File: src/rtl/serial_frame_tx_pkg.sv
// Shared definitions for the serial frame transmitter, its receiver and benches.
// Holds the FSM state encoding, the line levels for each bit role, and a
// helper that gives the frame length in cycles for a given data width.
package serial_frame_tx_pkg;

   typedef logic [2:0] state_t;

   localparam state_t ST_IDLE   = 3'd0;
   localparam state_t ST_START  = 3'd1;
   localparam state_t ST_DATA   = 3'd2;
   localparam state_t ST_PARITY = 3'd3;
   localparam state_t ST_STOP   = 3'd4;
   localparam state_t ST_GAP    = 3'd5;

   localparam logic START_LVL = 1'b1;
   localparam logic STOP_LVL  = 1'b1;
   localparam logic IDLE_LVL  = 1'b0;

   // start + data + parity + stop
   function automatic int frame_len(input int bit_len);
      return bit_len + 3;
   endfunction

endpackage

File: src/rtl/serial_frame_tx_fifo.sv
// sync_fifo: single-clock FIFO with registered occupancy count.
// Ports:
//   clk, rstn        clock, async active-low reset (pointers/count cleared)
//   push_i, wdata_i  write request and data; ignored while full
//   pop_i, rdata_o   read request and head-of-queue data; ignored while empty
//   full_o, empty_o  derived from the registered count
//   level_o          current occupancy
module sync_fifo #(
   parameter int DEPTH = 4,
   parameter int WIDTH = 7
) (
   input  logic                       clk,
   input  logic                       rstn,
   input  logic                       push_i,
   input  logic [WIDTH-1:0]           wdata_i,
   input  logic                       pop_i,
   output logic [WIDTH-1:0]           rdata_o,
   output logic                       full_o,
   output logic                       empty_o,
   output logic [$clog2(DEPTH):0]     level_o
);

   localparam int PTR_W = $clog2(DEPTH);
   localparam int LVL_W = PTR_W + 1;

   logic [WIDTH-1:0] mem_q [DEPTH];
   logic [PTR_W-1:0] wr_ptr_q, rd_ptr_q;
   logic [LVL_W-1:0] count_q, count_d;
   logic             push_ok, pop_ok;

   assign full_o  = (count_q == LVL_W'(DEPTH));
   assign empty_o = (count_q == '0);
   assign level_o = count_q;
   assign rdata_o = mem_q[rd_ptr_q];

   assign push_ok = push_i && !full_o;
   assign pop_ok  = pop_i && !empty_o;

   always_comb begin
      count_d = count_q;
      case ({push_ok, pop_ok})
         2'b10:   count_d = count_q + LVL_W'(1);
         2'b01:   count_d = count_q - LVL_W'(1);
         default: count_d = count_q;
      endcase
   end

   // DEPTH is a power of two, so pointers wrap by natural overflow.
   always_ff @(posedge clk or negedge rstn) begin
      if (!rstn) begin
         wr_ptr_q <= '0;
         rd_ptr_q <= '0;
         count_q  <= '0;
      end else begin
         if (push_ok) wr_ptr_q <= wr_ptr_q + PTR_W'(1);
         if (pop_ok)  rd_ptr_q <= rd_ptr_q + PTR_W'(1);
         count_q <= count_d;
      end
   end

   // Storage needs no reset: an entry is only read after it has been written.
   always_ff @(posedge clk) begin
      if (push_ok) mem_q[wr_ptr_q] <= wdata_i;
   end

endmodule

File: src/rtl/serial_frame_tx.sv
// serial_frame_tx: buffers parallel words and serializes each one as
// start(1), data LSB-first, parity, stop(1), followed by GAP low cycles.
// Ports:
//   clk, rstn     clock, async active-low reset (line drops to 0 at once)
//   data_in       word to send
//   in_valid      data_in valid; accepted when in_ready is high
//   in_ready      FIFO not full (from registered count)
//   inject_perr   sampled at pop; inverts that frame's parity bit
//   channel_out   registered serial line, idle low
//   busy          high from the start-bit cycle through the last gap cycle
//   frame_done    one-cycle pulse during the stop bit
//   fifo_level    FIFO occupancy
module serial_frame_tx
   import serial_frame_tx_pkg::*;
#(
   parameter int BIT_LEN = 7,
   parameter int DEPTH   = 4,
   parameter int GAP     = 2
) (
   input  logic                   clk,
   input  logic                   rstn,
   input  logic [BIT_LEN-1:0]     data_in,
   input  logic                   in_valid,
   output logic                   in_ready,
   input  logic                   inject_perr,
   output logic                   channel_out,
   output logic                   busy,
   output logic                   frame_done,
   output logic [$clog2(DEPTH):0] fifo_level
);

   // One counter serves both the data-bit index and the gap countdown.
   localparam int CNT_MAX = (BIT_LEN > GAP) ? BIT_LEN : GAP;
   localparam int IDX_W   = $clog2(CNT_MAX + 1);
   localparam logic [IDX_W-1:0] LAST_BIT = IDX_W'(BIT_LEN - 1);
   localparam logic [IDX_W-1:0] LAST_GAP = IDX_W'(GAP - 1);

   state_t               state_q, state_d;
   logic [IDX_W-1:0]     idx_q, idx_d;
   logic [BIT_LEN-1:0]   shreg_q, shreg_d;
   logic                 par_q, par_d;
   logic                 chan_q, chan_d;
   logic                 busy_q, busy_d;
   logic                 fdone_q, fdone_d;
   logic                 load;
   logic                 fifo_full, fifo_empty;
   logic [BIT_LEN-1:0]   fifo_rdata;

   sync_fifo #(
      .DEPTH (DEPTH),
      .WIDTH (BIT_LEN)
   ) u_fifo (
      .clk     (clk),
      .rstn    (rstn),
      .push_i  (in_valid),
      .wdata_i (data_in),
      .pop_i   (load),
      .rdata_o (fifo_rdata),
      .full_o  (fifo_full),
      .empty_o (fifo_empty),
      .level_o (fifo_level)
   );

   assign in_ready    = !fifo_full;
   assign channel_out = chan_q;
   assign busy        = busy_q;
   assign frame_done  = fdone_q;

   // Each state's line level is registered on the edge that enters it, so
   // the value driven here is what the wire shows during the next state.
   always_comb begin
      state_d = state_q;
      idx_d   = idx_q;
      shreg_d = shreg_q;
      par_d   = par_q;
      chan_d  = chan_q;
      busy_d  = busy_q;
      fdone_d = 1'b0;
      load    = 1'b0;
      case (state_q)
         ST_IDLE: begin
            chan_d = IDLE_LVL;
            busy_d = 1'b0;
            load   = !fifo_empty;
         end
         ST_START: begin
            chan_d  = shreg_q[0];
            shreg_d = shreg_q >> 1;
            idx_d   = '0;
            state_d = ST_DATA;
         end
         ST_DATA: begin
            if (idx_q == LAST_BIT) begin
               chan_d  = par_q;
               state_d = ST_PARITY;
            end else begin
               chan_d  = shreg_q[0];
               shreg_d = shreg_q >> 1;
               idx_d   = idx_q + IDX_W'(1);
            end
         end
         ST_PARITY: begin
            chan_d  = STOP_LVL;
            fdone_d = 1'b1;
            state_d = ST_STOP;
         end
         ST_STOP: begin
            chan_d  = IDLE_LVL;
            idx_d   = '0;
            state_d = ST_GAP;
         end
         ST_GAP: begin
            if (idx_q == LAST_GAP) begin
               // Chain straight into the next frame when work is queued.
               if (fifo_empty) begin
                  state_d = ST_IDLE;
                  busy_d  = 1'b0;
               end else begin
                  load = 1'b1;
               end
            end else begin
               idx_d = idx_q + IDX_W'(1);
            end
         end
         default: begin
            state_d = ST_IDLE;
            chan_d  = IDLE_LVL;
            busy_d  = 1'b0;
         end
      endcase
      // Pop: capture the word so later pushes cannot disturb the frame.
      if (load) begin
         shreg_d = fifo_rdata;
         par_d   = (^fifo_rdata) ^ inject_perr;
         chan_d  = START_LVL;
         busy_d  = 1'b1;
         state_d = ST_START;
      end
   end

   always_ff @(posedge clk or negedge rstn) begin
      if (!rstn) begin
         state_q <= ST_IDLE;
         idx_q   <= '0;
         shreg_q <= '0;
         par_q   <= 1'b0;
         chan_q  <= IDLE_LVL;
         busy_q  <= 1'b0;
         fdone_q <= 1'b0;
      end else begin
         state_q <= state_d;
         idx_q   <= idx_d;
         shreg_q <= shreg_d;
         par_q   <= par_d;
         chan_q  <= chan_d;
         busy_q  <= busy_d;
         fdone_q <= fdone_d;
      end
   end

endmodule

File: config.mk
export PLATFORM = asap7
export DESIGN_NAME = serial_frame_tx
export DESIGN_NICKNAME = d
export VERILOG_FILES = /design/src/rtl/serial_frame_tx_pkg.sv /design/src/rtl/serial_frame_tx_fifo.sv /design/src/rtl/serial_frame_tx.sv
export SDC_FILE = /design/constraint.sdc
export NUM_CORES = 1
export LEC_CHECK = 0
export BUFFER_PORTS_ARGS = -buffer_cell BUFx3_ASAP7_75t_R
export CAP_MARGIN = 20
export CORE_ASPECT_RATIO = 0.6
export CORE_MARGIN = 3
export CORE_UTILIZATION = 60
export CORNER = TC
export CTS_BUF_LIST = BUFx16f_ASAP7_75t_R
export DETAILED_ROUTE_END_ITERATION = 6
export HOLD_SLACK_MARGIN = 10.0
export PLACE_DENSITY = 0.9
export SLEW_MARGIN = 10
export SYNTH_ARGS = -nofsm -noshare
export SYNTH_HDL_FRONTEND = slang
export SYNTH_SLANG_ARGS = --single-unit
File: constraint.sdc
# times in ps, capacitances in fF
create_clock -name clk -period 444 [get_ports clk]
set_input_delay 66.6 -clock clk [delete_from_list [all_inputs] [get_ports clk]]
set_output_delay 66.6 -clock clk [all_outputs]
set_load 0.5 [all_outputs]
==> results of run 1 <==
## cell families after synthesis
logic type	after synthesis
AO/OA/AOI/OAI	114
XOR/XNOR	8
buffers and inverters	51
flip-flops	52
other	1
AND/OR/NAND/NOR	97
## registers in the layout (all words and copies together), names as in the netlist
name and cells:
u_fifo.mem_q 28, u_fifo.level_o 3, idx_q 3, channel_out 1, frame_done 1, u_fifo.rd_ptr_q 2
par_q 1, shreg_q 7, busy 1, state_q 3, u_fifo.wr_ptr_q 2
## cell type report
type	count	area [sq um]	share of cell area, %
Clock buffer	5	1.60	3.17
Clock inverter	3	0.233	0.461
Inverter	33	1.53	3.03
Multi-Input combinational cell	219	25.6	50.6
Sequential cell	52	17.3	34.1
Tap cell	48	1.40	2.77
Tie cell	24	1.05	2.07
Timing Repair Buffer	22	1.92	3.80
## placed cells by master, fill, tap and decap left out, drive strengths merged
cell type  netlist  routed
OA211            9       9
AO211           22      22
INV             33      36
BUF             18      27
DFFASRHQN       24      24
OR5              1       1
AO21            45      45
TIEHI            1      24
OA21            12      12
NOR3             1       1
OAI21            5       5
XNOR2            8       8
AOI211          12      12
AND2            19      19
AOI21            2       2
OR4              1       1
NAND2           16      16
AND4             3       3
OA31             1       1
AO33             1       1
AO221            1       1
DFFHQN          28      28
AOI22            1       1
OA222            2       2
OR3             12      12
OAI22            1       1
NOR2            29      29
AND3            15      15
## power groups by stage
stage | clock, mW | sequential, mW | combinational (mW)
after global placement | 0 | 0.334 | 0.595
after floorplan | 0 | 0.321 | 0.583
final | 0.135 | 0.334 | 0.612
after detailed placement | 0 | 0.335 | 0.606
after CTS | 0.136 | 0.333 | 0.609
after global routing | 0.140 | 0.339 | 0.639
## per-stage QoR
stage          setup slack [ps]  utilization (%)
6_report                   77.4             68.8
5_1_grt                    65.2             68.8
4_1_cts                    81.3             68.8
3_5_place_dp               84.8             66.3
3_3_place_gp               93.7             66.3
2_1_floorplan               149                -
## metal layers
| metal | part of all wire [%] | global-route usage, % | vias up |
|---|---|---|---|
| M5 | 1.3 | 0.802 | 0 |
| M2 | 40 | 11.4 | 1655 |
| M7 | 0 | 0 | - |
| M3 | 45 | 8.37 | 202 |
| M6 | 0 | 0 | 0 |
| M1 | - | - | 1170 |
| M4 | 13 | 1.87 | 19 |
## final timing paths
check	start	endpoint	cells past startpoint
setup / recovery	idx_q[1]	shreg_q[4]	7
hold / removal	rstn	u_fifo.level_o[2]	1
setup reg to reg	idx_q[1]	shreg_q[4]	7
hold reg to reg	shreg_q[6]	shreg_q[6]	1
max in group asynchronous	rstn	shreg_q[0]	1
min in group clk	data_in[6]	u_fifo.mem_q[1][6]	2
==> summary.md, run 1 <==
| Metric | Value |
|---|---|
| M4 Routed Length | 111 um |
| Post-route M2 wirelength | 341 um |
| Vias | 3,046 |
| Top_reg_cell synth | DFFHQNx1 |
| Xor/xnor share of the synthesized area | 2.75% |
| Setup TNS | 0 ps |
| Residual DRC count | 0 |
| Syn avg cell area | 0.144 sq um |
| CTS tree | built |
| Largest family of logic cells by synthesized area | compound AO/OA/AOI/OAI gates |
| Die area | 223 sq um |
| Max FO, Critical Path | 13 |
| DRT antenna net count | 0 |
| Yosys top cell area share | 19.5% |
| Antenna cells | 0 |
| Longest Clk Path Bufs | 2 |
| Via density | 7.50 |
| Yosys top cell by area | DFFASRHQNx1 |
| Top cell family by delay on the critical path | simple AND/OR/NAND/NOR gates |
| Switching power | 0.426 mW |
| Placed Area | 48.8 sq um |
| Sw frac | 39.5% |
| Worst-margin pin slew | 137 ps |
| Tmin final | 367 ps |
| Critical Path AT | 401 ps |
| Share of power burned in registers | 30.9% |
| Area contributors post-synth | DFFASRHQNx1, DFFHQNx1, AO211x2 |
| Clk_skew | 3.26 ps |
| Slowest-stage cell, CP | DFFASRHQNx1 |
| Worst path max stage delay | 77 ps |
| TritonCTS buffer count | 5 |
| Slew headroom | 57.2% |
| Crit path required time | 479 ps |
| Part of the power in the clock network | 12.5% |
| Worst Hold Class | primary input to async pin |
| Post-CTS Setup Repair Bufs | 0 |
| Worst hold slack | 28.3 ps |
| Nets@finish | 368 |
| Compound-Gate Fraction of Synth Area | 33.2% |
| FF+latch count, synth | 52 |
| Number of global-route vias before repair | 2,734 |
| Post-Route WL | 849 um |
| Final instance area | 50.6 sq um |
| CTS clock-pin slew for the worst setup and hold paths | 12 ps |
| Gate Count Post-Synth | 323 |
| Top post-synthesis cells by count | AO21x1, INVx1, NOR2x1, DFFHQNx1, DFFASRHQNx1 |
| Worst-skew pair later-pin latency | 42 ps |
| Count of non-filler cells in the finished layout | 406 |
| Iteration-0 DRC Markers | 102 |
| Register area share after synthesis | 37.1% |
| WL/cell | 2.09 um |
| Final Max Tran Viols | 0 |
| Routed M3 length | 384 um |
| Routability cong. | 0.580 |
| Area grow syn2layout | 8.61% |
| Tcrit/Tclk final | 82.6% |
| Port-buffer cells | 17 |
| Power Total | 1.08 mW |
| Simple-Gate Fraction of Synth Area | 19.0% |
| Critical path class | flop to flop |
| Initial Util | 63.4% |
| CP cell instances | INVx1, OR5x1, AO221x1, BUFx3, OR3x1, AND3x1, AO21x2 |
| Mapped cell area | 46.6 sq um |
| Lkg Pwr | 35.4 nW |
| TritonRoute pass-1 iters | 4 |
| Status | complete, no violations |
| Int Pwr | 0.654 mW |
| HPWL Detailed | 630 um |
| Clock root buffer | BUFx16f |
| Grt total ovfl | 0 |
| Overall routing resource usage | 4.64% |
| CTS H-Tree Depth | 2 |
| R2R Setup Slk | 77 ps |
| Synth warn | 1 |
| Layout cell share with drive strength beyond 1 | 32.4% |
| Global-route wire length before repair | 1370 um |
| Placed Cells | 398 |
| CP Capture Type | flop |
| Max_cap viols | 0 |
| Die width | 17.4 um |
| Die height | 12.8 um |
| PwrDens | 21,400 mW/mm^2 |
| Worst Path Buf+Inv | 2 |
| Fillers | 341 |
| Ports | 18 |
| Startpoint Class | flop |
| Synthesized-area fraction occupied by adder cells | 0% |
| Core ar. | 73.5 sq um |
| Peak VDD IR | 4.62 mV |
| Largest net degree at the start of global routing | 26 |
| Synth unique cells | 39 |
| # setup viols final | 0 |
| Asr flop ratio synth | 46.2% |
| RSZ-0062 raised after global routing | false |
| Fmax | 2730 MHz |
| Most common cell in the netlist | AO21x1 |
| Resize count post-CTS | 0 |
| Hold buffers post-CTS | 0 |
| Site Rows | 24 |
| Hold Vio Cnt, Final | 0 |
| Comb power frac | 56.6% |
| CTS sink cnt | 52 |
Power figures use the tool's default switching activity.
==> run 2: changes to the inputs <==
--- a/config.mk
+++ b/config.mk
@@ -9,12 +9,12 @@
 export CAP_MARGIN = 20
 export CORE_ASPECT_RATIO = 0.6
 export CORE_MARGIN = 3
-export CORE_UTILIZATION = 60
+export CORE_UTILIZATION = 55
 export CORNER = TC
 export CTS_BUF_LIST = BUFx16f_ASAP7_75t_R
 export DETAILED_ROUTE_END_ITERATION = 6
 export HOLD_SLACK_MARGIN = 10.0
-export PLACE_DENSITY = 0.9
+export PLACE_DENSITY = 0.88
 export SLEW_MARGIN = 10
 export SYNTH_ARGS = -nofsm -noshare
 export SYNTH_HDL_FRONTEND = slang
==> constraint.sdc (replaced) <==
# times in ps, capacitances in fF
create_clock -name clk -period 320 [get_ports clk]
set_input_delay 48 -clock clk [delete_from_list [all_inputs] [get_ports clk]]
set_output_delay 48 -clock clk [all_outputs]
set_load 0.5 [all_outputs]
==> run 2 against run 1 <==
Effect of this change:
- cell count is 3.4% higher
- worst setup slack worse by 70 ps
- worst hold slack worse by 2.8 ps
- via count increased by 1.6%
- wire length is 0.59% lower
- combinational power increased by 46%
- design area grew 3.4%
- total power grew 44%
- non-clock buffer count rose by 12
- largest cell class unchanged
- largest power group unchanged
- highest routed layer unchanged
==> summary.md, run 2 (synthesis results as in run 1) <==
| Metric | Value |
|---|---|
| Status | complete, no violations |
| Final Max Tran Viols | 0 (unchanged) |
| Hold Vio Cnt, Final | 0 (unchanged) |
| PwrDens | 29,700 mW/mm^2 (+39%) |
| Share of power burned in registers | 28.9% (-2.0 points) |
| Final instance area | 52.3 sq um (+3.4%) |
| Post-CTS Setup Repair Bufs | 0 (unchanged) |
| Global-route wire length before repair | 1370 um (about the same) |
| CTS H-Tree Depth | 2 (unchanged) |
| Critical Path AT | 336 ps (-65 ps) |
| Power Total | 1.55 mW (+44%) |
| Core ar. | 79.8 sq um (+8.6%) |
| CP cell instances | INVx4, OR5x1, AO221x1, BUFx6f, OAI21x1, AND3x1, AO21x1 |
| Worst Hold Class | primary input to async pin |
| Area grow syn2layout | 12.3% |
| Via density | 7.37 (-1.7%) |
| TritonCTS buffer count | 5 (unchanged) |
| Worst-skew pair later-pin latency | 43 ps (about the same) |
| Worst path max stage delay | 69 ps (-9 ps) |
| Top reg by flops | u_fifo.mem_q |
| Clock root buffer | BUFx16f |
| Clk_skew | 3.66 ps (+0.401 ps) |
| Reg-to-Reg Start | idx_q[2] |
| Max reg flops | 28 (unchanged) |
| Comb power frac | 57.4% (+0.8 points) |
| Int Pwr | 0.954 mW (+46%) |
| Site Rows | 25 (+4.2%) |
| Antenna cells | 0 (unchanged) |
| Max FO, Critical Path | 19 (+6) |
| Peak VDD IR | 7.52 mV (+63%) |
| Placed Area | 49.9 sq um (+2.3%) |
| Die area | 235 sq um (+5.4%) |
| # setup viols final | 0 (unchanged) |
| Post-Route WL | 844 um (-0.59%) |
| Slew headroom | 76.4% (+19 points) |
| HPWL Detailed | 639 um (+1.4%) |
| Worst-margin pin slew | 75.6 ps (-61.3 ps) |
| Slowest-stage cell, CP | DFFASRHQNx1 |
| Worst hold slack | 25.5 ps (-2.80 ps) |
| CP endpoint | shreg_q[0] |
| Nets@finish | 380 (+3.3%) |
| Switching power | 0.598 mW (+40%) |
| Die width | 17.9 um (+2.9%) |
| Die height | 13.1 um (+2.4%) |
| Sw frac | 38.5% (-0.92 points) |
| Overall routing resource usage | 4.34% (-0.30 points) |
| Count of non-filler cells in the finished layout | 420 (+3.4%) |
| Grt total ovfl | 0 (unchanged) |
| Tcrit/Tclk final | 97.6% (+15 points) |
| RSZ-0062 raised after global routing | false |
| Iteration-0 DRC Markers | 89 (-13%) |
| Largest regs | u_fifo.mem_q x28, shreg_q x7 |
| Lkg Pwr | 37.6 nW (+6.4%) |
| Placed Cells | 411 (+3.3%) |
| Max_cap viols | 0 (unchanged) |
| Longest Clk Path Bufs | 2 (unchanged) |
| Layout cell share with drive strength beyond 1 | 34.9% (+2.5 points) |
| Tmin final | 312 ps (-54.1 ps) |
| Top cell family by delay on the critical path | compound AO/OA/AOI/OAI gates |
| Vias | 3,096 (+1.6%) |
| Fillers | 361 (+5.9%) |
| Commonest non-fill, non-tap cell in the layout | AO21x1 |
| Routability cong. | 0.548 (-5.6%) |
| CP Capture Type | flop |
| Crit path required time | 344 ps (-135 ps) |
| DRT antenna net count | 0 (unchanged) |
| Startpoint Class | flop |
| Largest net degree at the start of global routing | 26 (unchanged) |
| Critical path class | flop to flop |
| Residual DRC count | 0 (unchanged) |
| Reg2reg path depth | 7 (unchanged) |
| Most frequent cells in the layout | AO21x1, BUFx3, INVx1 |
| CTS clock-pin slew for the worst setup and hold paths | 14 ps (+2 ps) |
| Fmax | 3200 MHz (+17%) |
| Setup TNS | 0 ps (unchanged) |
| R2r endpoint | shreg_q[0] |
| WL/cell | 2.01 um (-3.9%) |
| CTS sink cnt | 52 (unchanged) |
| Port-buffer cells | 17 (unchanged) |
| Part of the power in the clock network | 13.6% (+1.1 points) |
| Worst Path Buf+Inv | 2 (unchanged) |
| R2R Setup Slk | 8 ps (-70 ps) |
| CP Depth | 7 (unchanged) |
| Initial Util | 58.4% (-5.0 points) |
| Ports | 18 (unchanged) |
| Number of global-route vias before repair | 2,789 (+2.0%) |
| TritonRoute pass-1 iters | 3 (-1) |
| CTS tree | built |
| Crit path from | idx_q[2] |
==> run 2: changes by cell type in the layout (fill, tap and decap cells not counted), sizes merged <==
cell,before,now
CKINVDC,0,1
BUF,27,40
INV,36,34
==> run 2: worst reg2reg max path, delay by kind of cell, from the launching register on <==
| family | cells | stage delay [ps] |
|---|---|---|
| AOI/OAI and AO/OA | 3 | 93 |
| buffers and inverters | 2 | 47 |
| DFF | 1 | 69 |
| and+or+nand+nor | 2 | 85 |
==> run 2: timing repair <==
action,in CTS,in global routing
endpoints found under the hold margin,0,2
hold buffers,0,1
gates resized for setup,0,1
setup endpoints to repair,0,1
==> run 2: how the worst min path moves through the flow <==
| stage | startpoint | end | slack (ps) | cells past startpoint |
|---|---|---|---|---|
| finish | rstn | u_fifo.wr_ptr_q[0] | 26 | 2 |
| global route | rstn | u_fifo.level_o[1] | 26 | 2 |
| CTS | rstn | frame_done | 11 | 1 |
| detailed placement | rstn | frame_done | 58 | 1 |
| global placement | rstn | frame_done | 58 | 1 |
| floorplan | rstn | busy | 27 | 0 |
==> run 2: through the flow <==
stage / worst slack (ps) / utilization (%)
2_1_floorplan: 25.1 / -
3_3_place_gp: 18.1 / 62.5
3_5_place_dp: 10.3 / 62.5
4_1_cts: 9.09 / 65.4
5_1_grt: 3.95 / 65.5
6_report: 7.52 / 65.5
==> run 2: cell type report <==
cell class	instances	area, sq um	share of cell area, %
clock buffer	6	1.92	3.68
tap	50	1.46	2.79
inverter	33	1.55	2.96
tie	24	1.05	2.01
timing repair buffer	34	3.08	5.88
multi-input combinational	219	25.6	48.9
clock inverter	2	0.394	0.753
sequential	52	17.3	33.0
==> run 2: layer usage <==
layer  vias up  wire length [um]  global-route usage (%)
M3         190               373                    7.59
M7           -                 0                       0
M5           0                14                   0.928
M2        1696               342                    10.6
M6           0                 0                       0
M4          16               114                    1.97
M1        1194                 -                       -
==> run 2: power groups by stage <==
stage          registers, mW  clock network (mW)  logic (mW)
5_1_grt                0.457               0.216       0.935
6_report               0.449               0.212       0.892
4_1_cts                0.450               0.212       0.889
3_5_place_dp           0.453                   0       0.885
3_3_place_gp           0.452                   0       0.868
2_1_floorplan          0.445                   0       0.809
